===== src/rtl/sub_result_sat_accum.sv =====
`default_nettype none
// ============================================================================
// Module   : sub_result_sat_accum
// Brief    : Corrects 8-bit subtractor results using the overflow flag, then
//            sums a fixed-length frame into a saturating signed accumulator
//            and presents each frame total on a valid/ready output.
// Revision : 1.0 - initial release
// ============================================================================
module sub_result_sat_accum #(
    parameter int ACC_W     = 16,
    parameter int FRAME_LEN = 4
) (
    input  logic             clk,
    input  logic             rst,
    input  logic             in_valid,
    output logic             in_ready,
    input  logic [7:0]       result,
    input  logic             overflow,
    output logic             out_valid,
    input  logic             out_ready,
    output logic [ACC_W-1:0] out_sum,
    output logic             out_sat,
    output logic [7:0]       out_ovf_cnt
);

    localparam logic       c_ACCUM = 1'b0;
    localparam logic       c_HOLD  = 1'b1;
    localparam logic [7:0] c_LAST  = 8'(FRAME_LEN - 1);
    localparam logic [ACC_W-1:0] c_MAX = {1'b0, {(ACC_W-1){1'b1}}};
    localparam logic [ACC_W-1:0] c_MIN = {1'b1, {(ACC_W-1){1'b0}}};

    logic             r_state;
    logic [ACC_W-1:0] r_acc;
    logic             r_sat;
    logic [7:0]       r_ovf_cnt;
    logic [7:0]       r_cnt;

    logic             w_accept;
    logic [7:0]       w_sample;
    logic [ACC_W:0]   w_sum;
    logic [ACC_W-1:0] w_acc_next;
    logic             w_clamp;

    assign w_accept = in_valid && (r_state == c_ACCUM);

    // A wrapped difference with overflow set has the opposite sign of the true value
    always_comb begin
        w_sample = result;
        if (overflow) begin
            w_sample = result[7] ? 8'h7F : 8'h80;
        end
    end

    assign w_sum = {r_acc[ACC_W-1], r_acc} + {{(ACC_W-7){w_sample[7]}}, w_sample};

    always_comb begin
        w_acc_next = w_sum[ACC_W-1:0];
        w_clamp    = 1'b0;
        if (w_sum[ACC_W] != w_sum[ACC_W-1]) begin
            w_clamp    = 1'b1;
            w_acc_next = w_sum[ACC_W] ? c_MIN : c_MAX;
        end
    end

    always_ff @(posedge clk or posedge rst) begin
        if (rst) begin
            r_state   <= c_ACCUM;
            r_acc     <= '0;
            r_sat     <= 1'b0;
            r_ovf_cnt <= '0;
            r_cnt     <= '0;
        end else if (r_state == c_HOLD) begin
            if (out_ready) begin
                r_state   <= c_ACCUM;
                r_acc     <= '0;
                r_sat     <= 1'b0;
                r_ovf_cnt <= '0;
                r_cnt     <= '0;
            end
        end else if (w_accept) begin
            r_acc     <= w_acc_next;
            r_sat     <= r_sat | w_clamp;
            r_ovf_cnt <= r_ovf_cnt + {7'd0, overflow};
            r_cnt     <= r_cnt + 8'd1;
            if (r_cnt == c_LAST) begin
                r_state <= c_HOLD;
            end
        end
    end

    // Outputs come straight from state; out_sum is the running total in ACCUM
    assign in_ready    = (r_state == c_ACCUM) && !rst;
    assign out_valid   = (r_state == c_HOLD);
    assign out_sum     = r_acc;
    assign out_sat     = r_sat;
    assign out_ovf_cnt = r_ovf_cnt;

endmodule
`default_nettype wire

===== config.mk =====
export PLATFORM = asap7
export DESIGN_NAME = sub_result_sat_accum
export DESIGN_NICKNAME = d
export VERILOG_FILES = /design/src/rtl/sub_result_sat_accum.sv
export SDC_FILE = /design/constraint.sdc
export NUM_CORES = 1
export LEC_CHECK = 0
export BUFFER_PORTS_ARGS = -buffer_cell BUFx2_ASAP7_75t_R
export CORE_MARGIN = 1
export CORE_UTILIZATION = 30
export CORNER = TC
export DETAILED_ROUTE_END_ITERATION = 8
export GPL_ROUTABILITY_DRIVEN = 0
export SYNTH_ARGS = -nofsm -noshare
export SYNTH_HDL_FRONTEND = slang
export SYNTH_SLANG_ARGS = --single-unit

===== constraint.sdc =====
# times in ps, capacitances in fF
create_clock -name clk -period 475 [get_ports clk]
set_input_delay 23.75 -clock clk [delete_from_list [all_inputs] [get_ports clk]]
set_output_delay 23.75 -clock clk [all_outputs]
set_load 5 [all_outputs]

Yosys cells after proc, flatten, opt, wreduce, memory -nomap -nowiden
Index checks and enable logic that the tools add are counted.
W data, S select, Z words.

cells by class
  add/subtract/negate cells = 3
  equality and inequality tests = 3
  mux-type cells = 20
  bitwise gates (word level) = 2
  reductions and logical operators = 5

operators with widths
  cell                   count
  $mux W16               5
  $mux W8                7
  $add A16 B8 Y17        1
  $add A8 B1 Y8          1
  $add A8 B1 Y8 const B  1
  $eq A8 B2 Y1 const B   1
  $mux W1                8
  $logic_and A1 B1 Y1    2
  $ne A2 B2 Y1 const B   1
  $reduce_and A2 Y1      1
  $reduce_bool A2 Y1     1
  $logic_not A1 Y1       1
  $ne A1 B1 Y1           1
  $not A1 Y1             1
  $or A1 B1 Y1           1

word-level totals
  flip-flop bits (word level) = 34
  input bits = 13
  output and inout port bits = 27
  logic and storage cells = 38

Longest topological paths before layout
Gate-level depths: netlist of run 1.

  depth in word-level cells = 8
  depth in mapped cells = 14
  gate-level depth less buffers = 12

Least setup slack after synthesis of run 1
No wires, ideal clock.

  kind = register to register
  start point = reg r_acc[6], in the netlist out_sum[6]
  end point = reg r_acc[7], in the netlist out_sum[7]
  setup time = 22.5 ps
  arrival time = 468.3 ps
  data required time = 452.5 ps
  slack = -15.8 ps
  stages on the path, launching flop included = 14
  path buffers = 2
  clock period less this slack = 490.8 ps
  cell sequence = DFFASRHQNx1 > INVx1 > OA211x2 > AO21x1 > OA21x2 > AOI21x1 > OR4x1 > NAND2x1 > FAx1 > OR2x2 > BUFx2 > NOR2x1 > BUFx2 > AO221x1

on the way
  longest elaborated chain between the ends = 5
  elaborated cells on any way between the ends = 6
  classes of those cells = add/sub: 1; eq/ne: 1; mux: 4

RTL lines
  item                                             RTL line  RTL
  start, declared                                  33        logic [ACC_W-1:0] r_acc;
  start signal, assigned                           81        r_acc <= w_acc_next;
  $add A16 B8 Y17 *                                54        assign w_sum = {r_acc[ACC_W-1], r_acc} + {{(ACC_W-7){w_sample[7]}}, w_sample};
  $mux W16 / $ne A1 B1 Y1 (equally long branches)  61, 59
  $mux W16 *                                       59        if (w_sum[ACC_W] != w_sum[ACC_W-1]) begin
  $mux W16 *                                       80        end else if (w_accept) begin
  $mux W16 *                                       72        end else if (r_state == c_HOLD) begin

Mark *: on every way between the ends. The rest lies on a longest branch, timed or not. The select of a mux whose other input is x is not followed.
A chain may end at the register's enable or synchronous reset.

Worst setup path in the final report of run 1
  start point = reg r_acc[4], in the netlist out_sum[4]
  end point = reg r_acc[8], in the netlist out_sum[8]

The elaborated chain is that of the path after synthesis.

==> results of run 1 <==
-- worst max path at each step --
stage	startpoint	end	slack, ps	depth (start not counted)
2_1_floorplan	out_sum[6]$_DFFE_PP0P_	out_sum[7]$_DFFE_PP0P_	0.5	13
3_3_place_gp	overflow	out_sum[14]$_DFFE_PP0P_	0.3	12
3_5_place_dp	overflow	out_sum[8]$_DFFE_PP0P_	-5	13
4_1_cts	out_sum[5]$_DFFE_PP0P_	out_sum[8]$_DFFE_PP0P_	16	12
5_1_grt	out_sum[4]$_DFFE_PP0P_	out_sum[8]$_DFFE_PP0P_	4	11
6_report	out_sum[4]$_DFFE_PP0P_	out_sum[8]$_DFFE_PP0P_	21	11
-- cell families (layout without fill, tap and decap cells) --
kind of cell,Yosys count,count (layout),synth area share (%)
xor+xnor,27,27,10.6
other cells,1,34,0.107
compound gates,89,89,25.4
flops,34,34,31.4
simple gates,101,101,22.4
fa+ha+maj,2,2,0.996
buf+inv,70,117,9.07
-- power by group --
part	internal (mW)	switching, mW
Sequential	0.130	0.0418
Combinational	0.204	0.212
Clock	0.0358	0.0318
Total	0.370	0.286
-- worst min-delay path, delay by kind of cell --
family                 cells  cell delay [ps]
buffers and inverters      3               70
-- cell type report --
| class | instances | area [um^2] |
|---|---|---|
| Fill cell | 715 | 86.4 |
| Multi-Input combinational cell | 219 | 24.4 |
| Sequential cell | 34 | 12.9 |
| Timing Repair Buffer | 57 | 4.45 |
| Tap cell | 86 | 2.51 |
| Inverter | 52 | 2.33 |
| Tie cell | 34 | 1.49 |
| Clock buffer | 7 | 0.889 |
| Clock inverter | 1 | 0.0875 |
-- per-stage QoR --
step	setup TNS [ps]	area [um^2]	hold WS (ps)	worst slack [ps]
finish	0	49.0	1.25	20.9
detailed placement	-44.8	47.7	56.1	-4.91
floorplan	0	42.5	34.2	0.489
CTS	0	48.9	2.85	16.4
global placement	0	47.7	54.6	0.330
global route	0	49.0	4.38	3.79
-- sequential cells by signal (all words and copies together) (netlist names) --
register / flops
out_ovf_cnt: 8
r_cnt: 8
out_sat: 1
out_valid: 1
out_sum: 16
-- routing by layer --
| metal | vias up | global-route usage [%] | part of all wire (%) |
|---|---|---|---|
| M6 | 0 | 0 | 0 |
| M7 | - | 0 | 0 |
| M4 | 26 | 1.54 | 7.7 |
| M2 | 1819 | 13.9 | 41 |
| M1 | 1244 | - | - |
| M3 | 162 | 11.7 | 49 |
| M5 | 0 | 1.61 | 2.3 |
-- repair_timing --
action                                  CTS  global route
resized for setup                         1             0
hold endpoints to repair                  3             0
hold buffers                              2             0
endpoints found under the setup margin    7             1
setup buffers                             0             1
-- synth_stat cells, drive strengths merged --
| cell type | number |
|---|---|
| AOI21 | 5 |
| AND3 | 16 |
| AO221 | 15 |
| OA21 | 17 |
| OA31 | 1 |
| NOR2 | 7 |
| INV | 52 |
| BUF | 18 |
| NAND2 | 21 |
| OAI21 | 9 |
| DFFASRHQN | 34 |
| OA222 | 1 |
| OA22 | 3 |
| OR5 | 2 |
| OA33 | 1 |
| OR4 | 5 |
| AOI221 | 1 |
| OA211 | 5 |
| XNOR2 | 24 |
| AO21 | 23 |
| AND5 | 4 |
| AND2 | 10 |
| OR2 | 9 |
| AO22 | 2 |
| OR3 | 21 |
| AO32 | 4 |
| FA | 2 |
| XOR2 | 3 |
| AND4 | 6 |
| TIEHI | 1 |
| AOI211 | 2 |
==> impl_metrics.json, run 1 <==
{
  "rrSetupSlack_ps": 21,
  "vdd_drop_max_mv": 2.47,
  "grt_first_pass_wirelength_mm": 1.45,
  "wl_m3_um": 442,
  "path_cells": "OA211x2, OR3x1, AOI211x1, AOI21x1, OR4x1, NAND2x1, FAx1, OR2x2, NOR2x2, AO21x1, OR3x1",
  "via_count": 3251,
  "cts_tree": "built",
  "clockBufferDepth": 2,
  "worstMarginPinSlew_ps": 109,
  "final_common_cell": "INVx1",
  "crit_arrival_ps": 508,
  "io_pins": 40,
  "synth_area_um2": 41.0,
  "wl_per_cell_um": 1.84,
  "yosys_register_bits": 34,
  "grt_pass1_vias": 2975,
  "die_area_um2": 187,
  "r2r-end": "out_sum[8]$_DFFE_PP0P_",
  "grtUsageTotal_pct": 5.90,
  "end_kind": "flop",
  "clk_pin_slew_ps": 23,
  "dr_wl_m4_um": 69,
  "fin_skew_ps": 3.28,
  "die_h_um": 13.7,
  "maxCapViolCount": 0,
  "yosysSeqAreaShare_pct": 31.4,
  "synthDistinctLibCells": 37,
  "crit_family": "simple AND/OR/NAND/NOR gates",
  "hold_violations": 0,
  "dp_cells": 479,
  "wirelength_um": 901,
  "period_needed_ps": 454,
  "grt.overflow.total": 0,
  "p_leak_nw": 32.7,
  "root_buffer": "BUFx4",
  "grt_start_max_net_pins": 36,
  "via_per_inst": 6.63,
  "firstDrtPassIters": 5,
  "start_kind": "flop",
  "drt-initial-drc-count": 95,
  "crit_type": "reg2reg",
  "mostFrequentLayoutCells": "INVx1 (49), BUFx2 (41), DFFASRHQNx1 (34), TIEHIx1 (34)",
  "core_area_um2": 135,
  "drc_errors": 0,
  "crit_top_cell": "OR3x1",
  "area_growth_pct": 19.6,
  "hpwl_um": 676,
  "insertedDiodeCount": 0,
  "finalNetCount": 418,
  "p_per_area_nw_per_um2": 13400,
  "slowest_stage": "DFFASRHQNx1",
  "cts.htree.levels": 2,
  "crit_fanout": 14,
  "initial_core_util_pct": 30.3,
  "synth_top_area_share_pct": 31.4,
  "yosys.area.top_type": "DFFASRHQNx1",
  "synthTopCellsByArea": "DFFASRHQNx1 (31%), XNOR2x2 (9.0%), INVx1 (5.3%)",
  "r2r_cells": 11,
  "finalMaxSlewViolations": 0,
  "status": "completed",
  "max_freq_mhz": 2200,
  "stdcell_count": 490,
  "clock_sinks": 34,
  "netlist_instances": 324,
  "wl_m2_um": 367,
  "drive_gt1_share_pct": 35.4,
  "insertion_delay_ps": 57,
  "ys_warn_count": 1,
  "required_ps": 529,
  "fin_util_pct": 36.2,
  "maxSlewHeadroom_pct": 66.0,
  "setup-violations-final": 0,
  "crit_buf_inv": 0,
  "cts_buffers": 5,
  "rr_startpoint": "out_sum[4]$_DFFE_PP0P_",
  "critPathMaxStageDelay_ps": 75,
  "rsz0062_at_grt": "no",
  "hold_class": "in2async",
  "syn_area_per_cell_um2": 0.127,
  "ant_nets": 0,
  "fin_crit_sh_pct": 95.6,
  "finalPower_uw": 656,
  "port_buffers": 39,
  "rows": 43,
  "die_x_um": 13.7
}
Note: power is estimated with default switching activity, not from simulation.
==> run 2, diff against run 1 <==
ABC_AREA = 1   (was default)
==> run 2 against run 1 <==
Compared with the run above: sequential power is essentially flat; die area grew 0.12%; setup slack gained 11 ps; routed wire length shrank 9.9%.
==> impl_metrics.json, run 2 <==
{
  "synthFlopType": "DFFASRHQNx1",
  "synth_compound_area_share_pct": 27.3,
  "synthDistinctLibCells": 32,
  "vdd_drop_max_mv": 2.64,
  "clockBufferDepth": 2,
  "worstMarginPinSlew_ps": 118,
  "port_buffers": 39,
  "initial_core_util_pct": 30.3,
  "switchingPower_uw": 381,
  "grt.overflow.total": 0,
  "io_pins": 40,
  "wirelength_um": 812,
  "wl_m3_um": 417,
  "dr_wl_m4_um": 41,
  "ys_warn_count": 1,
  "mostFrequentLayoutCells": "INVx1 (61), BUFx2 (40), AOI21x1 (34), DFFASRHQNx1 (34), TIEHIx1 (34)",
  "maxCapViolCount": 0,
  "yosysSeqAreaShare_pct": 31.4,
  "hpwl_um": 665,
  "syn_area_per_cell_um2": 0.126,
  "yosysMostFrequentCell": "INVx1",
  "via_count": 2985,
  "drc_errors": 0,
  "rsz0062_at_grt": "no",
  "p_comb_share_pct": 68.9,
  "period_needed_ps": 443,
  "ys_top_cells_by_count": "INVx1 (61), AOI21x1 (34), DFFASRHQNx1 (34)",
  "start_kind": "flop",
  "fin_util_pct": 36.0,
  "seqPwrFrac_pct": 22.6,
  "p_per_area_nw_per_um2": 15700,
  "cts_buffers": 5,
  "finalMaxSlewViolations": 0,
  "crit_type": "reg2reg",
  "status": "completed",
  "die_h_um": 13.7,
  "die_area_um2": 188,
  "setup-violations-final": 0,
  "crit_arrival_ps": 477,
  "final_common_cell": "INVx1",
  "switching_share_pct": 49.7,
  "synthTopCellsByArea": "DFFASRHQNx1 (31%), AOI21x1 (9.7%), XOR2x2 (7.4%)",
  "clk_pin_slew_ps": 22,
  "cts_resized": 0,
  "root_buffer": "BUFx4",
  "largest_reg_flops": 16,
  "end_kind": "flop",
  "synth-simple-area-share_pct": 21.4,
  "via_per_inst": 6.08,
  "fin_crit_sh_pct": 93.3,
  "yosys.area.top_type": "DFFASRHQNx1",
  "required_ps": 509,
  "cts_tree": "built",
  "drive_gt1_share_pct": 27.2,
  "area_growth_pct": 18.6,
  "power.share.clock_pct": 8.5,
  "rows": 43,
  "grt_first_pass_wirelength_mm": 1.34,
  "hold_class": "in2async",
  "netlist_instances": 325,
  "hold_violations": 0,
  "cts.htree.levels": 2,
  "ant_nets": 0,
  "die_x_um": 13.7,
  "p_int_uw": 385,
  "grt_start_max_net_pins": 35,
  "synth_comb_area_leader": "compound AO/OA/AOI/OAI gates",
  "insertedDiodeCount": 0,
  "yosys_register_bits": 34,
  "drt-initial-drc-count": 52,
  "wl_per_cell_um": 1.65,
  "wl_m2_um": 332,
  "fin_skew_ps": 3.85,
  "place_area_um2": 47.7,
  "grtUsageTotal_pct": 5.36,
  "finalPower_uw": 765,
  "synthArstFlopShare_pct": 100,
  "fin_area_um2": 48.7,
  "fin_setup_tns_ps": 0,
  "firstDrtPassIters": 3,
  "grt_pass1_vias": 2874,
  "p_leak_nw": 31.1,
  "synth_top_area_share_pct": 31.4,
  "finalNetCount": 419,
  "synth-xor-area-share_pct": 9.02,
  "max_freq_mhz": 2260,
  "crit_fanout": 10,
  "synth_area_um2": 41.1,
  "insertion_delay_ps": 55,
  "synthAdderAreaFrac_pct": 1.31,
  "core_area_um2": 135,
  "maxSlewHeadroom_pct": 63.0,
  "clock_sinks": 34
}
## run 2: cell count changes after synthesis, moves of 11 or more
cell / delta
XOR2x2: +16
XNOR2x2: -20
OR3x1: -18
AOI21x1: +29
NAND2x1: +11
INVx1: +11
NOR2x1: +14
BUFx2: -11
AO221x1: -14
## run 2: cell type report
class	instances	area (um^2)
tap	86	2.51
multi-input combinational	216	24.2
timing repair buffer	49	3.76
inverter	64	2.86
sequential	34	12.9
tie	34	1.49
clock inverter	1	0.0875
clock buffer	7	0.889
fill	683	86.7
## run 2: metal layers
layer	track usage, %	part of all wire [%]	vias to the layer above
M1	-	-	1167
M2	12.4	41	1680
M3	11.1	51	108
M4	1.19	5.0	30
M5	1.28	2.6	0
M6	0	0	0
M7	0	0	-
## run 2: repair_timing
action / 4_1_cts / 5_1_grt
hold endpoints to repair: 1 / 0
hold buffers: 1 / 0
setup buffers: 0 / 0
## run 2: final timing paths
kind,from,end,slack [ps],depth (start not counted)
worst max-delay path,out_sum[6]$_DFFE_PP0P_,out_sum[0]$_DFFE_PP0P_,32,12
worst min-delay path,rst,r_cnt[6]$_DFFE_PP0P_,5,3
worst max register to register,out_sum[6]$_DFFE_PP0P_,out_sum[0]$_DFFE_PP0P_,32,12
worst min register to register,out_sum[0]$_DFFE_PP0P_,out_sum[0]$_DFFE_PP0P_,64,1
max in group asynchronous,rst,out_sum[7]$_DFFE_PP0P_,439,3
min in group clk,out_ready,out_valid$_DFF_PP0_,9,4
## run 2: power by group through the flow
stage / sequential [mW] / clock [mW] / combinational, mW
2_1_floorplan: 0.167 / 0 / 0.458
3_3_place_gp: 0.175 / 0 / 0.525
3_5_place_dp: 0.176 / 0 / 0.530
4_1_cts: 0.173 / 0.0668 / 0.532
5_1_grt: 0.176 / 0.0692 / 0.553
6_report: 0.173 / 0.0654 / 0.527
## run 2: critical path, cell delays in order, from the launching register on
cell and delay [ps]:
DFFASRHQNx1 79, AO21x1 41, NAND2x1 28, NOR2x1 25
NOR2x1 16, AOI21x1 20, AOI21x1 26, INVx1 18
FAx1 61, NOR2x1 39, BUFx6f 34, AOI21x1 15
OAI22x1 14
## run 2: cell families (layout without fill, tap and decap cells)
group           Yosys count  in the layout
fa+ha+maj                 3              3
buf+inv                  74            121
other cells               1             34
simple gates             91             91
flops                    34             34
xor+xnor                 23             23
compound gates           99             99
## run 2: through the flow
stage	worst slack, ps	hold slack [ps]	std cells
floorplan	25.9	37.4	358
global placement	20.5	55.8	482
detailed placement	10.3	55.7	482
CTS	33.1	6.87	491
global route	15.2	6.62	491
finish	31.9	4.82	491
==> run 3, diff against run 2 <==
RECOVER_POWER = 25   (was default)
REMOVE_ABC_BUFFERS = 1   (was default)
==> run 3 against run 2 <==
Compared with the run above: sequential cell count is the same; via count shrank 0.80%; clock-buffer cell count is the same; routed wire length shrank 1.5%; clock skew shrank 0.40 ps; sequential power is essentially flat; setup slack gained 4.2 ps; combinational power is essentially flat; hold slack gained 5.7 ps; non-clock buffer count grew 1; critical endpoint is now out_sum[2]$_DFFE_PP0P_; die area is the same.
==> impl_metrics.json, run 3 (same netlist as run 2, synthesis figures left out) <==
{
  "fillerInstances": 693,
  "root_buffer": "BUFx4",
  "power.share.clock_pct": 8.4,
  "vdd_drop_max_mv": 2.92,
  "maxCapViolCount": 0,
  "via_per_inst": 6.03,
  "die_h_um": 13.7,
  "r2r-end": "out_sum[2]$_DFFE_PP0P_",
  "hold_violations": 0,
  "rows": 43,
  "fin_setup_tns_ps": 0,
  "final_common_cell": "INVx1",
  "cts_buffers": 5,
  "clockBufferDepth": 2,
  "port_buffers": 39,
  "crit_type": "reg2reg",
  "ant_nets": 0,
  "cts_resized": 0,
  "die_area_um2": 188,
  "end_kind": "flop",
  "crit_fanout": 11,
  "hold_start": "out_ready",
  "insertion_delay_ps": 54,
  "r2r_cells": 12,
  "dp_cells": 483,
  "initial_core_util_pct": 30.3,
  "finalPower_uw": 765,
  "multi_input_area_um2": 24.2,
  "die_x_um": 13.7,
  "mostFrequentLayoutCells": "INVx1 (61), BUFx2 (41), AOI21x1 (34), DFFASRHQNx1 (34), TIEHIx1 (34)",
  "grt_pass1_vias": 2938,
  "wirelength_um": 800,
  "status": "completed",
  "p_per_area_nw_per_um2": 15700,
  "via_count": 2961,
  "drive_gt1_share_pct": 27.2,
  "insertedDiodeCount": 0,
  "rrSetupSlack_ps": 36,
  "period_needed_ps": 439,
  "setup-violations-final": 0,
  "firstDrtPassIters": 3,
  "clock_sinks": 34,
  "hold_class": "in2reg",
  "worstMarginPinSlew_ps": 153,
  "p_int_uw": 388,
  "start_kind": "flop",
  "grt_start_max_net_pins": 35,
  "required_ps": 513,
  "hpwl_um": 643,
  "area_growth_pct": 18.8,
  "regArea_um2": 12.9,
  "io_pins": 40,
  "clk_pin_slew_ps": 22,
  "crit_start": "out_sum[6]$_DFFE_PP0P_",
  "rsz0062_at_grt": "no",
  "stdcell_count": 491,
  "drt-initial-drc-count": 35,
  "worst_hold_path.endpoint": "out_valid$_DFF_PP0_",
  "finalNetCount": 420,
  "finalMaxSlewViolations": 0,
  "p_leak_nw": 31.3,
  "maxSlewHeadroom_pct": 52.3,
  "max_freq_mhz": 2280,
  "switching_share_pct": 49.3,
  "drc_errors": 0,
  "fin_crit_sh_pct": 92.4,
  "fin_util_pct": 36.0,
  "core_area_um2": 135,
  "grt_first_pass_wirelength_mm": 1.33,
  "wl_per_cell_um": 1.63,
  "hold_buffers": 1,
  "seqPwrFrac_pct": 22.6,
  "grt.overflow.total": 0,
  "min_path_cells": 4,
  "p_comb_share_pct": 69.0,
  "rr_startpoint": "out_sum[6]$_DFFE_PP0P_",
  "crit_arrival_ps": 477,
  "cts_tree": "built",
  "fin_skew_ps": 3.45,
  "fin_area_um2": 48.8,
  "largest_reg_flops": 16,
  "postCtsSetupRepairBufs": 0,
  "grtUsageTotal_pct": 5.27,
  "cts.htree.levels": 2,
  "place_area_um2": 47.8,
  "switchingPower_uw": 377
}
==> run 3: cell count changes in the layout (fill, tap and decap cells not counted), sizes merged <==
cell,delta
BUF,+1
INV,-1
==> run 3: layout make-up <==
class	count	area share (%)
Multi-Input combinational cell	216	49.7
Sequential cell	34	26.4
Timing Repair Buffer	50	7.98
Inverter	64	5.86
Tap cell	86	5.14
Tie cell	34	3.05
Clock buffer	7	1.88
==> run 3: layer usage <==
| metal | vias up | part of all wire, % | wire length (um) | track usage (%) |
|---|---|---|---|---|
| M1 | 1168 | - | - | - |
| M4 | 30 | 5.5 | 44 | 1.23 |
| M7 | - | 0 | 0 | 0 |
| M2 | 1641 | 40 | 320 | 11.7 |
| M3 | 122 | 52 | 412 | 11.2 |
| M5 | 0 | 2.9 | 23 | 1.37 |
| M6 | 0 | 0 | 0 | 0 |
==> run 3: critical path: stages (launching register included) <==
cell and delay, ps:
DFFASRHQNx1 80, AO21x1 42, NAND2x1 28, NOR2x1 24, NOR2x1 16, AOI21x1 16
AOI21x1 24, INVx1 18, FAx1 63, NOR2x1 41, BUFx6f 36, AOI21x1 14
OAI22x1 14
==> run 3: how the worst max path moves through the flow <==
stage	endpoint	slack [ps]	depth (start not counted)
final	out_sum[2]$_DFFE_PP0P_	36	12
after global routing	out_sum[2]$_DFFE_PP0P_	25	12
after detailed placement	out_sum[3]$_DFFE_PP0P_	7	14
after floorplan	out_sum[14]$_DFFE_PP0P_	-5	13
after global placement	out_sum[0]$_DFFE_PP0P_	17	14
after CTS	out_sum[10]$_DFFE_PP0P_	40	12
==> run 3: power by group through the flow <==
stage | Sequential (mW) | Combinational, mW | Clock, mW
6_report | 0.173 | 0.528 | 0.0645
5_1_grt | 0.176 | 0.554 | 0.0688
4_1_cts | 0.173 | 0.532 | 0.0659
3_5_place_dp | 0.175 | 0.530 | 0
3_3_place_gp | 0.175 | 0.527 | 0
2_1_floorplan | 0.169 | 0.449 | 0
==> run 3: stage by stage <==
stage / hold WS (ps) / setup WS, ps
floorplan: 37.4 / -5.31
global placement: 55.8 / 16.9
detailed placement: 56.3 / 7.47
CTS: 6.40 / 39.8
global route: 8.95 / 25.5
finish: 10.5 / 36.1
